--- src/rtl/padd_sat_pipe.sv ---
// rtl/padd_sat_pipe.sv - pipelined packed-lane saturating add/subtract unit
// Two-stage valid/ready pipe: S1 holds operands, S2 holds clamped lane results.
module padd_sat_pipe #(
  parameter int LANE_W = 8,
  parameter int LANES  = 2
) (
  input  logic                     clk,
  input  logic                     rst_n,
  input  logic                     in_valid,
  output logic                     in_ready,
  input  logic [LANE_W*LANES-1:0]  in_a,
  input  logic [LANE_W*LANES-1:0]  in_b,
  input  logic [1:0]               in_op,
  output logic                     out_valid,
  input  logic                     out_ready,
  output logic [LANE_W*LANES-1:0]  out_data,
  output logic [LANES-1:0]         out_sat,
  output logic [LANES-1:0]         sat_sticky,
  input  logic                     clr_sticky
);

  localparam int DATA_W = LANE_W * LANES;
  localparam int MSB    = LANE_W - 1;

  logic              r_s1_v;
  logic [DATA_W-1:0] r_s1_a;
  logic [DATA_W-1:0] r_s1_b;
  logic [1:0]        r_s1_op;
  logic              r_s2_v;
  logic [DATA_W-1:0] r_out_data;
  logic [LANES-1:0]  r_out_sat;
  logic [LANES-1:0]  r_sticky;

  logic              w_s2_load;
  logic              w_s1_load;
  logic              w_xfer;
  logic [DATA_W-1:0] w_res;
  logic [LANES-1:0]  w_sat;

  // Returns {saturated, lane result}; lane math is one bit wider than the lane.
  function automatic logic [LANE_W:0] lane_op(
    input logic [LANE_W-1:0] a,
    input logic [LANE_W-1:0] b,
    input logic [1:0]        op
  );
    logic [LANE_W:0]   ea;
    logic [LANE_W:0]   eb;
    logic [LANE_W:0]   s;
    logic              ovf;
    logic [LANE_W-1:0] r;
    ea = op[1] ? {1'b0, a} : {a[MSB], a};
    eb = op[1] ? {1'b0, b} : {b[MSB], b};
    s  = op[0] ? (ea - eb) : (ea + eb);
    if (op[1])
      ovf = s[LANE_W];
    else if (op[0])
      ovf = (a[MSB] != b[MSB]) && (s[MSB] != a[MSB]);
    else
      ovf = (a[MSB] == b[MSB]) && (s[MSB] != a[MSB]);
    r = s[LANE_W-1:0];
    if (ovf) begin
      if (op[1])
        r = op[0] ? '0 : '1;
      else
        r = a[MSB] ? {1'b1, {(LANE_W-1){1'b0}}} : {1'b0, {(LANE_W-1){1'b1}}};
    end
    return {ovf, r};
  endfunction

  always_comb begin
    w_res = '0;
    w_sat = '0;
    for (int i = 0; i < LANES; i++) begin
      {w_sat[i], w_res[i*LANE_W +: LANE_W]} =
        lane_op(r_s1_a[i*LANE_W +: LANE_W], r_s1_b[i*LANE_W +: LANE_W], r_s1_op);
    end
  end

  assign w_s2_load = !r_s2_v || out_ready;
  assign w_s1_load = !r_s1_v || w_s2_load;
  assign w_xfer    = r_s2_v && out_ready;

  always_ff @(posedge clk or negedge rst_n) begin
    if (!rst_n) begin
      r_s1_v     <= 1'b0;
      r_s1_a     <= '0;
      r_s1_b     <= '0;
      r_s1_op    <= '0;
      r_s2_v     <= 1'b0;
      r_out_data <= '0;
      r_out_sat  <= '0;
      r_sticky   <= '0;
    end else begin
      if (w_s1_load) begin
        r_s1_v <= in_valid;
        if (in_valid) begin
          r_s1_a  <= in_a;
          r_s1_b  <= in_b;
          r_s1_op <= in_op;
        end
      end
      // Results only move when S1 has a beat, so out_data holds its last value when empty.
      if (w_s2_load) begin
        r_s2_v <= r_s1_v;
        if (r_s1_v) begin
          r_out_data <= w_res;
          r_out_sat  <= w_sat;
        end
      end
      if (clr_sticky)
        r_sticky <= w_xfer ? r_out_sat : '0;
      else if (w_xfer)
        r_sticky <= r_sticky | r_out_sat;
    end
  end

  assign in_ready   = w_s1_load;
  assign out_valid  = r_s2_v;
  assign out_data   = r_out_data;
  assign out_sat    = r_out_sat;
  assign sat_sticky = r_sticky;

endmodule
--- config.mk ---
export PLATFORM = asap7
export DESIGN_NAME = padd_sat_pipe
export DESIGN_NICKNAME = d
export VERILOG_FILES = /design/src/rtl/padd_sat_pipe.sv
export SDC_FILE = /design/constraint.sdc
export NUM_CORES = 1
export LEC_CHECK = 0
export ABC_AREA = 1
export BUFFER_PORTS_ARGS = -buffer_cell BUFx2_ASAP7_75t_R
export CORE_MARGIN = 2
export CORE_UTILIZATION = 50
export CORNER = WC
export CTS_BUF_LIST = BUFx4_ASAP7_75t_R
export CTS_CLUSTER_SIZE = 20
export DETAILED_ROUTE_END_ITERATION = 8
export PLACE_DENSITY = 0.72
export RECOVER_POWER = 50
export SLEW_MARGIN = 20
export SYNTH_ARGS = -nofsm -noshare
export SYNTH_HDL_FRONTEND = slang
export SYNTH_SLANG_ARGS = --single-unit
--- constraint.sdc ---
# times in ps, capacitances in fF
create_clock -name clk -period 870 [get_ports clk]
set_input_delay 87 -clock clk [delete_from_list [all_inputs] [get_ports clk]]
set_output_delay 87 -clock clk [all_outputs]
set_load 0.5 [all_outputs]
---- Yosys cells after proc, flatten, opt, wreduce, memory -nomap -nowiden ----
Cells that the tools add are included.
operators by class
  $add $sub $neg .......................... 4
  eq/ne operators ......................... 6
  muxes and demuxes ....................... 20
  bitwise logic cells ..................... 1
  reduce and logical (&&, ||, !) cells .... 12
operators with widths
  kind                   count
  8-bit two-way mux      7
  9-bit two-way mux      6
  9-bit adder            2
  9-bit subtractor       2
  2-bit two-way mux      3
  1-bit logical AND      5
  1-bit two-way mux      4
  1-bit inequality test  4
  2-bit AND reduction    2
  1-bit == test          2
  1-bit zero test        2
  1-bit logical OR       2
  2-bit OR               1
  2-bit nonzero test     1
word-level totals
  bits in registers ....................... 56
  input bits .............................. 39
  output and inout bits ................... 22

---- Depth between registers and ports, before layout ----
Gate-level depths: netlist of run 1.
  word-level depth ........................ 8
  gate-level depth with buffers ........... 18
  gate-level depth less buffers ........... 17

---- Worst setup path after synthesis of run 1 ----
Ideal clock, no wire load.
  path kind ............................... reg-to-reg
  start point ............................. register r_s1_b[8]
  end point ............................... register r_out_data[10], in the netlist out_data[10]
  setup time .............................. 38.7 ps
  arrival ................................. 672.3 ps
  required time ........................... 831.3 ps
  path slack .............................. 159.0 ps
  stages on the path, launching flop included .. 18
  buffers on the path ..................... 1
  cell sequence ........................... DFFASRHQNx1 -> BUFx6f -> NAND2x2 -> NAND2x1 -> OA22x2 -> FAx1 -> FAx1 -> FAx1 -> INVx1 -> NAND3x1 -> AOI21x1 -> AOI21x1 -> NOR2x1 -> INVx2 -> NAND2x2 -> OAI21x1 -> OAI21x1 -> AOI21x1
on the way
  word-level cells in the longest chain between the ends .. 8
  elaborated cells between the ends (all ways) .. 10
ends and longest elaborated chain
  item                                             line    RTL
  start, declared                                  27      logic [DATA_W-1:0] r_s1_b;
  start signal, assigned                           98      r_s1_b <= in_b;
  9-bit two-way mux *                              52      eb = op[1] ? {1'b0, b} : {b[MSB], b};
  9-bit adder or 9-bit subtractor (tied branches)  53      s = op[0] ? (ea - eb) : (ea + eb);
  9-bit two-way mux *                              53
  1-bit inequality test                            57, 59
  1-bit logical AND, on equally long branches      59, 57
  1-bit two-way mux                                56      else if (op[0])
  1-bit two-way mux                                54      if (op[1])
  8-bit two-way mux *                              61      if (ovf) begin
  end signal, assigned                             106     r_out_data <= w_res;
  end, declared                                    30      logic [DATA_W-1:0] r_out_data;
Every way passes the cells marked *; elsewhere a longest branch is shown, timed or not.
A chain may end at the register's enable or synchronous reset.

---- Worst setup path in the final report of run 1 ----
  start point ............................. register r_s1_b[8]
  end point ............................... register r_out_data[12], in the netlist out_data[12]
Same word-level chain as after synthesis.

==> summary.txt, run 1 <==
Global-route wire length before repair = 1940 µm
XOR/XNOR Fraction of Synth Area = 4.60%
Mapped Avg Cell Area = 0.127 µm²
Die Wd = 15.2 µm
Post-synthesis cell count = 498
Total GRT Usage = 6.29%
Clk Latency, worst-skew pair = 88 ps
I/O Buffers = 60
Worst Tran Pin Value = 212 ps
CTS Sinks = 56
GPL Wtd Cong = 0.557
Delay of the slowest cell on the worst path = 141 ps
Max-slew violation count = 0
Crit path max-delay cell type = DFFASRHQNx1
Antenna diode count = 0
Final Hold Fails = 0
Crit-path max FO = 7
CP startpoint kind = register
Placed insts = 676
Setup violations, final = 0
Mapped Area = 63.0 µm²
Share of cells above drive strength 1 = 20.8%
Tot Pwr = 0.272 mW
Die Area = 232 µm²
Worst Skew = 7.94 ps
Io pins = 61
DRT Pass-1 Iters = 3
Setup_tns = 0 ps
FMAX = 1270 MHz
CTS tree = built
DP HPWL = 944 µm
Yosys Warn Count = 1
CP cell instances = NAND2x2 -> NAND2x1 -> OA22x2 -> FAx1 -> FAx1 -> FAx1 -> INVx1 -> NAND3x1 -> AOI21x1 -> AOI21x1 -> NOR2x1 -> INVx2 -> NAND2x2 -> OAI21x1 -> OAI21x1 -> AOI21x1
Adder-Cell Fraction of Synth Area = 1.94%
Buf+Inv Stages, Crit Path = 2
Critical path class = register to register
Core Area = 120 µm²
CP Data Arrival Time = 845 ps
Grt ovf = 0
Number of global-route vias before repair = 4,089
Die Ht = 15.2 µm
P per Cell Area = 3820 nW/µm²
Post-synthesis compound-gate area fraction = 26.2%
Max H-tree Level = 2
Count of max-cap constraint violations = 0
Setup crit end kind = register
Final core occ = 59.4%
Status = completed
Initial drt markers = 107
CTS buffer count = 5
DRC viols = 0
Register bit total from synthesis = 56
Max_slew headroom = 33.8%
Initial core utilization = 52.5%
Area Growth Syn to Fin = 13.3%
Post-synthesis simple-gate area fraction = 24.3%
Max clock buf depth = 2
Clk slew on worst S/H paths = 44 ps
Largest delay contributor family on the critical path = compound AO/OA/AOI/OAI gates
# rows = 40
Crit path required time = 928 ps
VDD IR max = 1.95 mV
Largest net degree at the start of global routing = 33
Post-CTS sizing = 0
Vias per Instance = 6.13
Layout Nets = 651
Largest family of logic cells by synthesized area = compound AO/OA/AOI/OAI gates
Worst Hold Class = primary input to register
Vias = 4,209
Routed WL = 1130 µm
Tcrit/Tclk final = 90.5%
RSZ-0062 raised after global routing = false
Distinct cells, synth = 30
Leakage = 584 nW
Routed Antenna Nets = 0
Clk root buf = BUFx4
Fin cells = 687
Wire length per cell = 1.65 µm
Sequential fraction of the synthesis area = 33.7%
Clock period minus worst slack = 787 ps
sequential cells by signal, indices dropped and copies added, names as in the netlist:
register    flops
out_sat         2
r_s1_a         16
r_s1_b         16
out_valid       1
sat_sticky      2
r_s1_op         2
out_data       16
r_s1_v          1
where the power goes:
group	total, mW	internal (mW)	leakage, nW	switching [mW]
registers	0.0859	0.0747	136	0.0111
clock network	0.0274	0.00893	10.4	0.0185
logic	0.159	0.0674	438	0.0912
synth_stat cells, drive strengths merged:
cell type  number  area (µm²)
XNOR2           4       0.642
AO22            1       0.131
NOR3            1       0.160
AO32            2       0.233
AOI21          51        5.95
AND2            9       0.787
OA22            1       0.146
NOR2           53        4.69
AND3           33        2.89
TIEHI           1      0.0437
NAND3           5       0.802
INV            81        3.67
OAI21          47        5.48
BUF            22        2.13
AOI22           1       0.146
DFFASRHQN      56        21.2
AND4            1       0.102
FA              6        1.22
AO21           41        3.59
OA21            8       0.816
XOR2           14        2.26
NAND2          60        5.89
metrics by stage:
stage,hold slack [ps],worst slack (ps),instance area [µm²]
global placement,88.2,101,70.4
global route,10.3,42.5,71.4
floorplan,58.8,159,65.4
CTS,0.777,78.6,71.1
finish,14.6,83.0,71.4
detailed placement,90.0,84.3,70.4
per-layer routing:
layer | global-route usage [%] | routed length, µm | vias to the layer above
M2 | 15.1 | 462 | 2268
M6 | 0 | 0 | 0
M5 | 1.39 | 30 | 0
M1 | - | - | 1735
M3 | 11.9 | 522 | 177
M7 | 0 | 0 | -
M4 | 2.37 | 115 | 29
kinds of logic after synthesis:
group | Yosys count
AOI/OAI and AO/OA | 152
xor gates and xnor gates | 18
adders and majority gates | 6
buffers and inverters | 103
DFF | 56
other | 1
and+or+nand+nor | 162
worst register-to-register path, stage by stage (launching register included):
cell,delay (ps)
DFFASRHQNx1,141
NAND2x2,50
NAND2x1,38
OA22x2,54
FAx1,48
FAx1,66
FAx1,80
INVx1,34
NAND3x1,31
AOI21x1,24
AOI21x1,29
NOR2x1,31
INVx2,21
NAND2x2,15
OAI21x1,21
OAI21x1,50
AOI21x1,29
cells in the final DEF (no fill, tap or decap), types with 9 or more instances in the layout:
cell	instances
AND2x2	9
XOR2x2	13
INVx1	78
AND3x1	33
NAND2x1	49
NOR2x1	52
OAI21x1	47
BUFx2	65
DFFASRHQNx1	56
AO21x1	41
TIEHIx1	56
NAND2x2	11
AOI21x1	51
area by class of cell:
class                   instances  area, µm²
fillers                       665       48.7
multi-input cells             338       35.9
clock inverters                 3      0.175
well taps                      80       2.33
inverters                      81       3.67
flip-flops and latches         56       21.2
repair buffers                 68       5.09
clock buffers                   5      0.510
tie cells                      56       2.45
timing repair:
action / CTS / global route
hold buffers: 0 / 1
setup buffers: 0 / 0
hold endpoints to repair: 0 / 3
path summary, 6_finish.rpt:
kind	from	endpoint	slack, ps	depth (start not counted)
max in group asynchronous	rst_n	out_data[4]	639	3
min in group asynchronous	rst_n	r_s1_b[13]	36	2
max reg2reg	r_s1_b[8]	out_data[12]	83	16
min	out_ready	out_valid	15	2
min reg2reg	r_s1_v	out_valid	90	1
max	r_s1_b[8]	out_data[12]	83	16
(Power assumes the default switching activity.)
==> run 2: changes to the inputs <==
--- a/config.mk
+++ b/config.mk
@@ -13,7 +13,7 @@
 export CTS_BUF_LIST = BUFx4_ASAP7_75t_R
 export CTS_CLUSTER_SIZE = 20
 export DETAILED_ROUTE_END_ITERATION = 8
-export PLACE_DENSITY = 0.72
+export PLACE_DENSITY = 0.75
 export RECOVER_POWER = 50
 export SLEW_MARGIN = 20
 export SYNTH_ARGS = -nofsm -noshare
==> constraint.sdc (replaced) <==
# times in ps, capacitances in fF
create_clock -name clk -period 680 [get_ports clk]
set_input_delay 68 -clock clk [delete_from_list [all_inputs] [get_ports clk]]
set_output_delay 68 -clock clk [all_outputs]
set_load 0.5 [all_outputs]
==> summary.txt, run 2 (same netlist as run 1, synthesis figures left out) <==
P per Cell Area = 4940 nW/µm² (was 3820 nW/µm²)
Commonest non-fill, non-tap cell in the layout = BUFx2 (was INVx1)
Grt ovf = 0 (unchanged)
Clock period minus worst slack = 679 ps (was 787 ps)
Die Ht = 15.2 µm (unchanged)
Max-slew violation count = 0 (unchanged)
Leakage = 620 nW (was 584 nW)
Fin worst setup slack = 0.978 ps (was 83.0 ps)
Die Area = 232 µm² (unchanged)
Final core occ = 61.2% (was 59.4%)
VDD IR max = 2.68 mV (was 1.95 mV)
Max clock buf depth = 2 (unchanged)
FMAX = 1470 MHz (was 1270 MHz)
Final Hold Fails = 0 (unchanged)
Initial drt markers = 94 (was 107)
CP startpoint kind = register (unchanged)
Most frequent cells in the layout = BUFx2 (82), INVx1 (78), DFFASRHQNx1 (56), TIEHIx1 (56), NOR2x1 (52) (was INVx1 (78), BUFx2 (65), DFFASRHQNx1 (56), TIEHIx1 (56), NOR2x1 (52))
CTS Sinks = 56 (unchanged)
Core Area = 120 µm² (unchanged)
CTS tree = built (unchanged)
Crit-path max FO = 7 (unchanged)
DP HPWL = 988 µm (was 944 µm)
Max_slew headroom = 16.9% (was 33.8%)
Crit path required time = 737 ps (was 928 ps)
DRT Pass-1 Iters = 3 (unchanged)
CP cell instances = NAND2x2 -> NAND2x2 -> OA22x2 -> FAx1 -> FAx1 -> FAx1 -> INVx1 -> NAND3x1 -> AOI21x1 -> AOI21x1 -> NOR2x1 -> INVx2 -> NAND2x2 -> OAI21x1 -> OAI21x1 -> AOI21x1 (was NAND2x2 -> NAND2x1 -> OA22x2 -> FAx1 -> FAx1 -> FAx1 -> INVx1 -> NAND3x1 -> AOI21x1 -> AOI21x1 -> NOR2x1 -> INVx2 -> NAND2x2 -> OAI21x1 -> OAI21x1 -> AOI21x1)
Setup violations, final = 0 (unchanged)
CTS buffer count = 5 (unchanged)
Crit path max-delay cell type = DFFASRHQNx1 (unchanged)
DP Worst Slack = -11.5 ps (was 84.3 ps)
Global-route wire length before repair = 1990 µm (was 1940 µm)
Share of cells above drive strength 1 = 23.8% (was 20.8%)
Vias = 4,403 (was 4,209)
Wire length per cell = 1.69 µm (was 1.65 µm)
Net Sw Frac = 43.9% (was 44.3%)
Largest net degree at the start of global routing = 41 (was 33)
Tcrit/Tclk final = 99.9% (was 90.5%)
P_sw = 0.159 mW (was 0.121 mW)
Total GRT Usage = 6.46% (was 6.29%)
Setup crit end kind = register (unchanged)
Die Wd = 15.2 µm (unchanged)
Clock power share = 10.2% (was 10.1%)
Worst Skew = 6.39 ps (was 7.94 ps)
Placed insts = 695 (was 676)
I/O Buffers = 60 (unchanged)
Critical path class = register to register (unchanged)
Routed Antenna Nets = 0 (unchanged)
Status = completed (unchanged)
Antenna diode count = 0 (unchanged)
Worst Tran Pin Value = 266 ps (was 212 ps)
Layout Nets = 674 (was 651)
RSZ-0062 raised after global routing = true (was false)
Clk slew on worst S/H paths = 48 ps (was 44 ps)
CP Data Arrival Time = 737 ps (was 845 ps)
# rows = 40 (unchanged)
Power share of the combinational group = 60.0% (was 58.4%)
Vias per Instance = 6.20 (was 6.13)
Max H-tree Level = 2 (unchanged)
GPL Wtd Cong = 0.556 (was 0.557)
Internal Dissipation = 0.203 mW (was 0.151 mW)
Io pins = 61 (unchanged)
Fin cells = 710 (was 687)
Routed WL = 1200 µm (was 1130 µm)
Clk Latency, worst-skew pair = 88 ps (about the same)
WHS = 5.10 ps (was 14.6 ps)
Worst Hold Class = primary input to register (unchanged)
Initial core utilization = 52.5% (unchanged)
DRC viols = 0 (unchanged)
Number of global-route vias before repair = 4,133 (was 4,089)
Sequential power share = 29.9% (was 31.5%)
Area Growth Syn to Fin = 16.6% (was 13.3%)
Count of max-cap constraint violations = 0 (unchanged)
Clk root buf = BUFx4 (unchanged)
Delay of the slowest cell on the worst path = 122 ps (was 141 ps)
-- run 2: cell count changes in the layout (fill, tap and decap cells not counted) --
cell,delta
NAND2x1,-1
INVx4,+1
BUFx3,+5
NAND2x2,+1
BUFx4f,-2
INVx3,+1
BUFx6f,+4
AND2x2,-1
BUFx2,+17
BUFx5,-1
AND2x4,+1
INVx2,-2
-- run 2: what timing repair did --
item / 4_1_cts / 5_1_grt
setup buffers: 2 / 4
pin swaps: 3 / 6
hold endpoints to repair: 1 / 0
resized for setup: 0 / 1
endpoints found under the setup margin: 15 / 18
hold buffers: 1 / 0
gates cloned: 0 / 0
-- run 2: power groups by stage --
stage / Combinational, mW / Sequential, mW / Clock [mW]
3_3_place_gp: 0.214 / 0.110 / 0
3_5_place_dp: 0.217 / 0.111 / 0
4_1_cts: 0.219 / 0.109 / 0.0377
6_report: 0.218 / 0.108 / 0.0369
2_1_floorplan: 0.177 / 0.108 / 0
5_1_grt: 0.233 / 0.110 / 0.0396
-- run 2: metrics by stage --
step	power (mW)	instance area (µm²)	TNS (ps)
2_1_floorplan	0.285	65.7	-199
3_5_place_dp	0.328	72.1	-81.4
4_1_cts	0.366	73.2	0
6_report	0.363	73.5	0
3_3_place_gp	0.324	72.1	-0.349
5_1_grt	0.382	73.5	-518
-- run 2: worst paths after layout --
check	from	end	slack, ps	cells past startpoint
setup / recovery	r_s1_b[8]	out_data[13]	1	16
hold / removal	in_a[10]	r_s1_a[10]	5	2
setup reg to reg	r_s1_b[8]	out_data[13]	1	16
hold reg to reg	r_s1_v	out_valid	84	1
max in group asynchronous	rst_n	r_s1_b[14]	474	2
min in group asynchronous	rst_n	r_s1_b[11]	26	1
-- run 2: cell type report --
cell class	instances	area, µm²
clock buffers	5	0.510
clock inverters	3	0.219
fillers	695	46.7
inverters	81	3.67
multi-input cells	338	36.1
flip-flops and latches	56	21.2
well taps	80	2.33
tie cells	56	2.45
repair buffers	91	7.00
-- run 2: routing by layer --
metal | up-vias | GRT usage (%) | wire (µm)
M4 | 30 | 2.05 | 97
M5 | 0 | 1.55 | 34
M2 | 2411 | 14.9 | 474
M7 | - | 0 | 0
M6 | 0 | 0 | 0
M3 | 180 | 13.0 | 591
M1 | 1782 | - | -
-- run 2: worst max-delay path: cells and delay by family (launching register included) --
kind	cells	cell delay, ps
compound gates	6	189
buf+inv	2	51
simple gates	5	120
fa+ha+maj	3	165
flops	1	121
==> run 3: changes to the inputs <==
--- a/config.mk
+++ b/config.mk
@@ -8,14 +8,14 @@
 export ABC_AREA = 1
 export BUFFER_PORTS_ARGS = -buffer_cell BUFx2_ASAP7_75t_R
 export CORE_MARGIN = 2
-export CORE_UTILIZATION = 50
+export CORE_UTILIZATION = 55
 export CORNER = WC
 export CTS_BUF_LIST = BUFx4_ASAP7_75t_R
 export CTS_CLUSTER_SIZE = 20
 export DETAILED_ROUTE_END_ITERATION = 8
-export PLACE_DENSITY = 0.75
+export PLACE_DENSITY = 0.81
 export RECOVER_POWER = 50
-export SLEW_MARGIN = 20
+export SLEW_MARGIN = 40
 export SYNTH_ARGS = -nofsm -noshare
 export SYNTH_HDL_FRONTEND = slang
 export SYNTH_SLANG_ARGS = --single-unit
==> summary.txt, run 3 (same netlist as run 1, synthesis figures left out) <==
Status = completed (unchanged)
Worst Tran Pin Value = 169 ps (was 266 ps)
Die Wd = 14.7 µm (was 15.2 µm)
Net Sw Frac = 43.5% (was 43.9%)
Die Area = 216 µm² (was 232 µm²)
DRC viols = 0 (unchanged)
VDD IR max = 2.51 mV (was 2.68 mV)
Filler cells = 643 (was 695)
Critical R2R Capture = out_data[2] (was out_data[13])
CP Data Arrival Time = 728 ps (was 737 ps)
Sequential power share = 29.7% (was 29.9%)
Flop2flop setup slack = 9 ps (was 1 ps)
Antenna diode count = 0 (unchanged)
P per Cell Area = 4940 nW/µm² (about the same)
Max_slew headroom = 47.2% (was 16.9%)
Max H-tree Level = 2 (unchanged)
CTS buffer count = 5 (unchanged)
Leakage = 623 nW (was 620 nW)
WL M3 = 550 µm (was 591 µm)
WHS = 7.68 ps (was 5.10 ps)
GPL Wtd Cong = 0.578 (was 0.556)
Routed WL = 1160 µm (was 1200 µm)
Clk slew on worst S/H paths = 45 ps (was 48 ps)
# rows = 39 (was 40)
I/O Buffers = 60 (unchanged)
Setup crit end kind = register (unchanged)
Crit-path max FO = 7 (unchanged)
Worst Skew = 7.18 ps (was 6.39 ps)
Critical path class = register to register (unchanged)
Final Hold Fails = 0 (unchanged)
Tcrit/Tclk final = 98.7% (was 99.9%)
Clock power share = 10.2% (about the same)
Clock period minus worst slack = 671 ps (was 679 ps)
Power share of the combinational group = 60.1% (was 60.0%)
Wire length per cell = 1.62 µm (was 1.69 µm)
Critical Path End = out_data[2] (was out_data[13])
Share of cells above drive strength 1 = 24.4% (was 23.8%)
Routed M2 length = 445 µm (was 474 µm)
CTS Sinks = 56 (unchanged)
Max-slew violation count = 0 (unchanged)
RSZ-0062 raised after global routing = true (unchanged)
Total GRT Usage = 6.66% (was 6.46%)
Initial core utilization = 56.3% (was 52.5%)
Clk root buf = BUFx4 (unchanged)
Origin of the critical flop-to-flop path = r_s1_b[0] (was r_s1_b[8])
DP Worst Slack = -14.0 ps (was -11.5 ps)
Crit path required time = 737 ps (about the same)
FMAX = 1490 MHz (was 1470 MHz)
Most frequent cells in the layout = BUFx2 (84), INVx1 (78), DFFASRHQNx1 (56), TIEHIx1 (56), NOR2x1 (52) (was BUFx2 (82), INVx1 (78), DFFASRHQNx1 (56), TIEHIx1 (56), NOR2x1 (52))
CP startpoint kind = register (unchanged)
CTS tree = built (unchanged)
Internal Dissipation = 0.205 mW (was 0.203 mW)
Number of global-route vias before repair = 4,151 (was 4,133)
Global-route wire length before repair = 1930 µm (was 1990 µm)
Core Area = 112 µm² (was 120 µm²)
Max layer used = M5 (unchanged)
Initial drt markers = 80 (was 94)
P_sw = 0.158 mW (was 0.159 mW)
DRT Pass-1 Iters = 2 (was 3)
Routed Antenna Nets = 0 (unchanged)
Largest net degree at the start of global routing = 41 (unchanged)
M4 routed wirelength = 125 µm (was 97 µm)
Io pins = 61 (unchanged)
Worst Hold Class = primary input to register (unchanged)
Count of max-cap constraint violations = 0 (unchanged)
Critical path origin = r_s1_b[0] (was r_s1_b[8])
Fin worst setup slack = 8.84 ps (was 0.978 ps)
DP HPWL = 955 µm (was 988 µm)
Vias per Instance = 6.20 (about the same)
Die Ht = 14.7 µm (was 15.2 µm)
Commonest non-fill, non-tap cell in the layout = BUFx2 (unchanged)
Worst R2R Path Depth = 14 (was 16)
Max clock buf depth = 2 (unchanged)
Layout Nets = 679 (was 674)
Grt ovf = 0 (unchanged)
Area Growth Syn to Fin = 17.1% (was 16.6%)
Clk Latency, worst-skew pair = 88 ps (about the same)
Setup violations, final = 0 (unchanged)
Vias = 4,419 (was 4,403)
run 3: stage by stage:
step	TNS, ps	std cells	power [mW]	cell area (µm²)	utilization [%]
after floorplan	-199	553	0.285	65.7	-
after global placement	-48.5	686	0.320	71.5	63.8
after detailed placement	-161	688	0.324	71.7	64.0
after CTS	0	701	0.363	72.9	65.0
after global routing	-394	713	0.383	73.8	65.9
final	0	713	0.364	73.8	65.9
run 3: layout make-up:
cell class | count | area [µm²] | share of cell area (%)
multi-input combinational | 338 | 36.1 | 48.9
sequential | 56 | 21.2 | 28.8
timing repair buffer | 96 | 7.35 | 9.96
inverter | 81 | 3.67 | 4.98
tie | 56 | 2.45 | 3.32
tap | 78 | 2.27 | 3.08
clock buffer | 6 | 0.612 | 0.830
clock inverter | 2 | 0.131 | 0.178
run 3: critical path, cell delays in order (launching register included):
cell and delay, ps:
DFFASRHQNx1 110, NAND2x1 41, AND2x4 38, AOI22x1 20, FAx1 45, FAx1 55, FAx1 60, AOI21x1 38
NAND2x1 33, AOI21x1 24, OAI21x1 34, OAI21x1 21, OAI21x1 36, OAI21x1 55, AOI21x1 29
run 3: routing by layer:
metal / up-vias / global-route usage, %
M1: 1792 / -
M2: 2373 / 15.8
M3: 225 / 12.8
M4: 29 / 2.18
M5: 0 / 1.81
M6: 0 / 0
M7: - / 0
run 3: worst min-delay path by stage:
stage          slack (ps)     endpoint  cells after the start     from
2_1_floorplan          40  out_data[0]                      0    rst_n
3_3_place_gp           88    out_valid                      1   r_s1_v
3_5_place_dp           93    out_valid                      1   r_s1_v
4_1_cts               0.6  out_data[4]                      1    rst_n
5_1_grt                 1    r_s1_a[2]                      2  in_a[2]
6_report                8    r_s1_a[2]                      2  in_a[2]
run 3: power groups by stage:
stage / clock (mW) / combinational [mW] / sequential (mW)
3_5_place_dp: 0 / 0.213 / 0.111
6_report: 0.0373 / 0.219 / 0.108
4_1_cts: 0.0377 / 0.217 / 0.108
5_1_grt: 0.0400 / 0.233 / 0.110
2_1_floorplan: 0 / 0.177 / 0.108
3_3_place_gp: 0 / 0.210 / 0.110
run 3: what timing repair did:
item,4_1_cts,5_1_grt
hold buffers,1,2
resized for setup,0,4
endpoints found under the hold margin,1,5
cloned,0,0
setup buffers,4,8
pin swaps,7,10
endpoints found under the setup margin,16,17
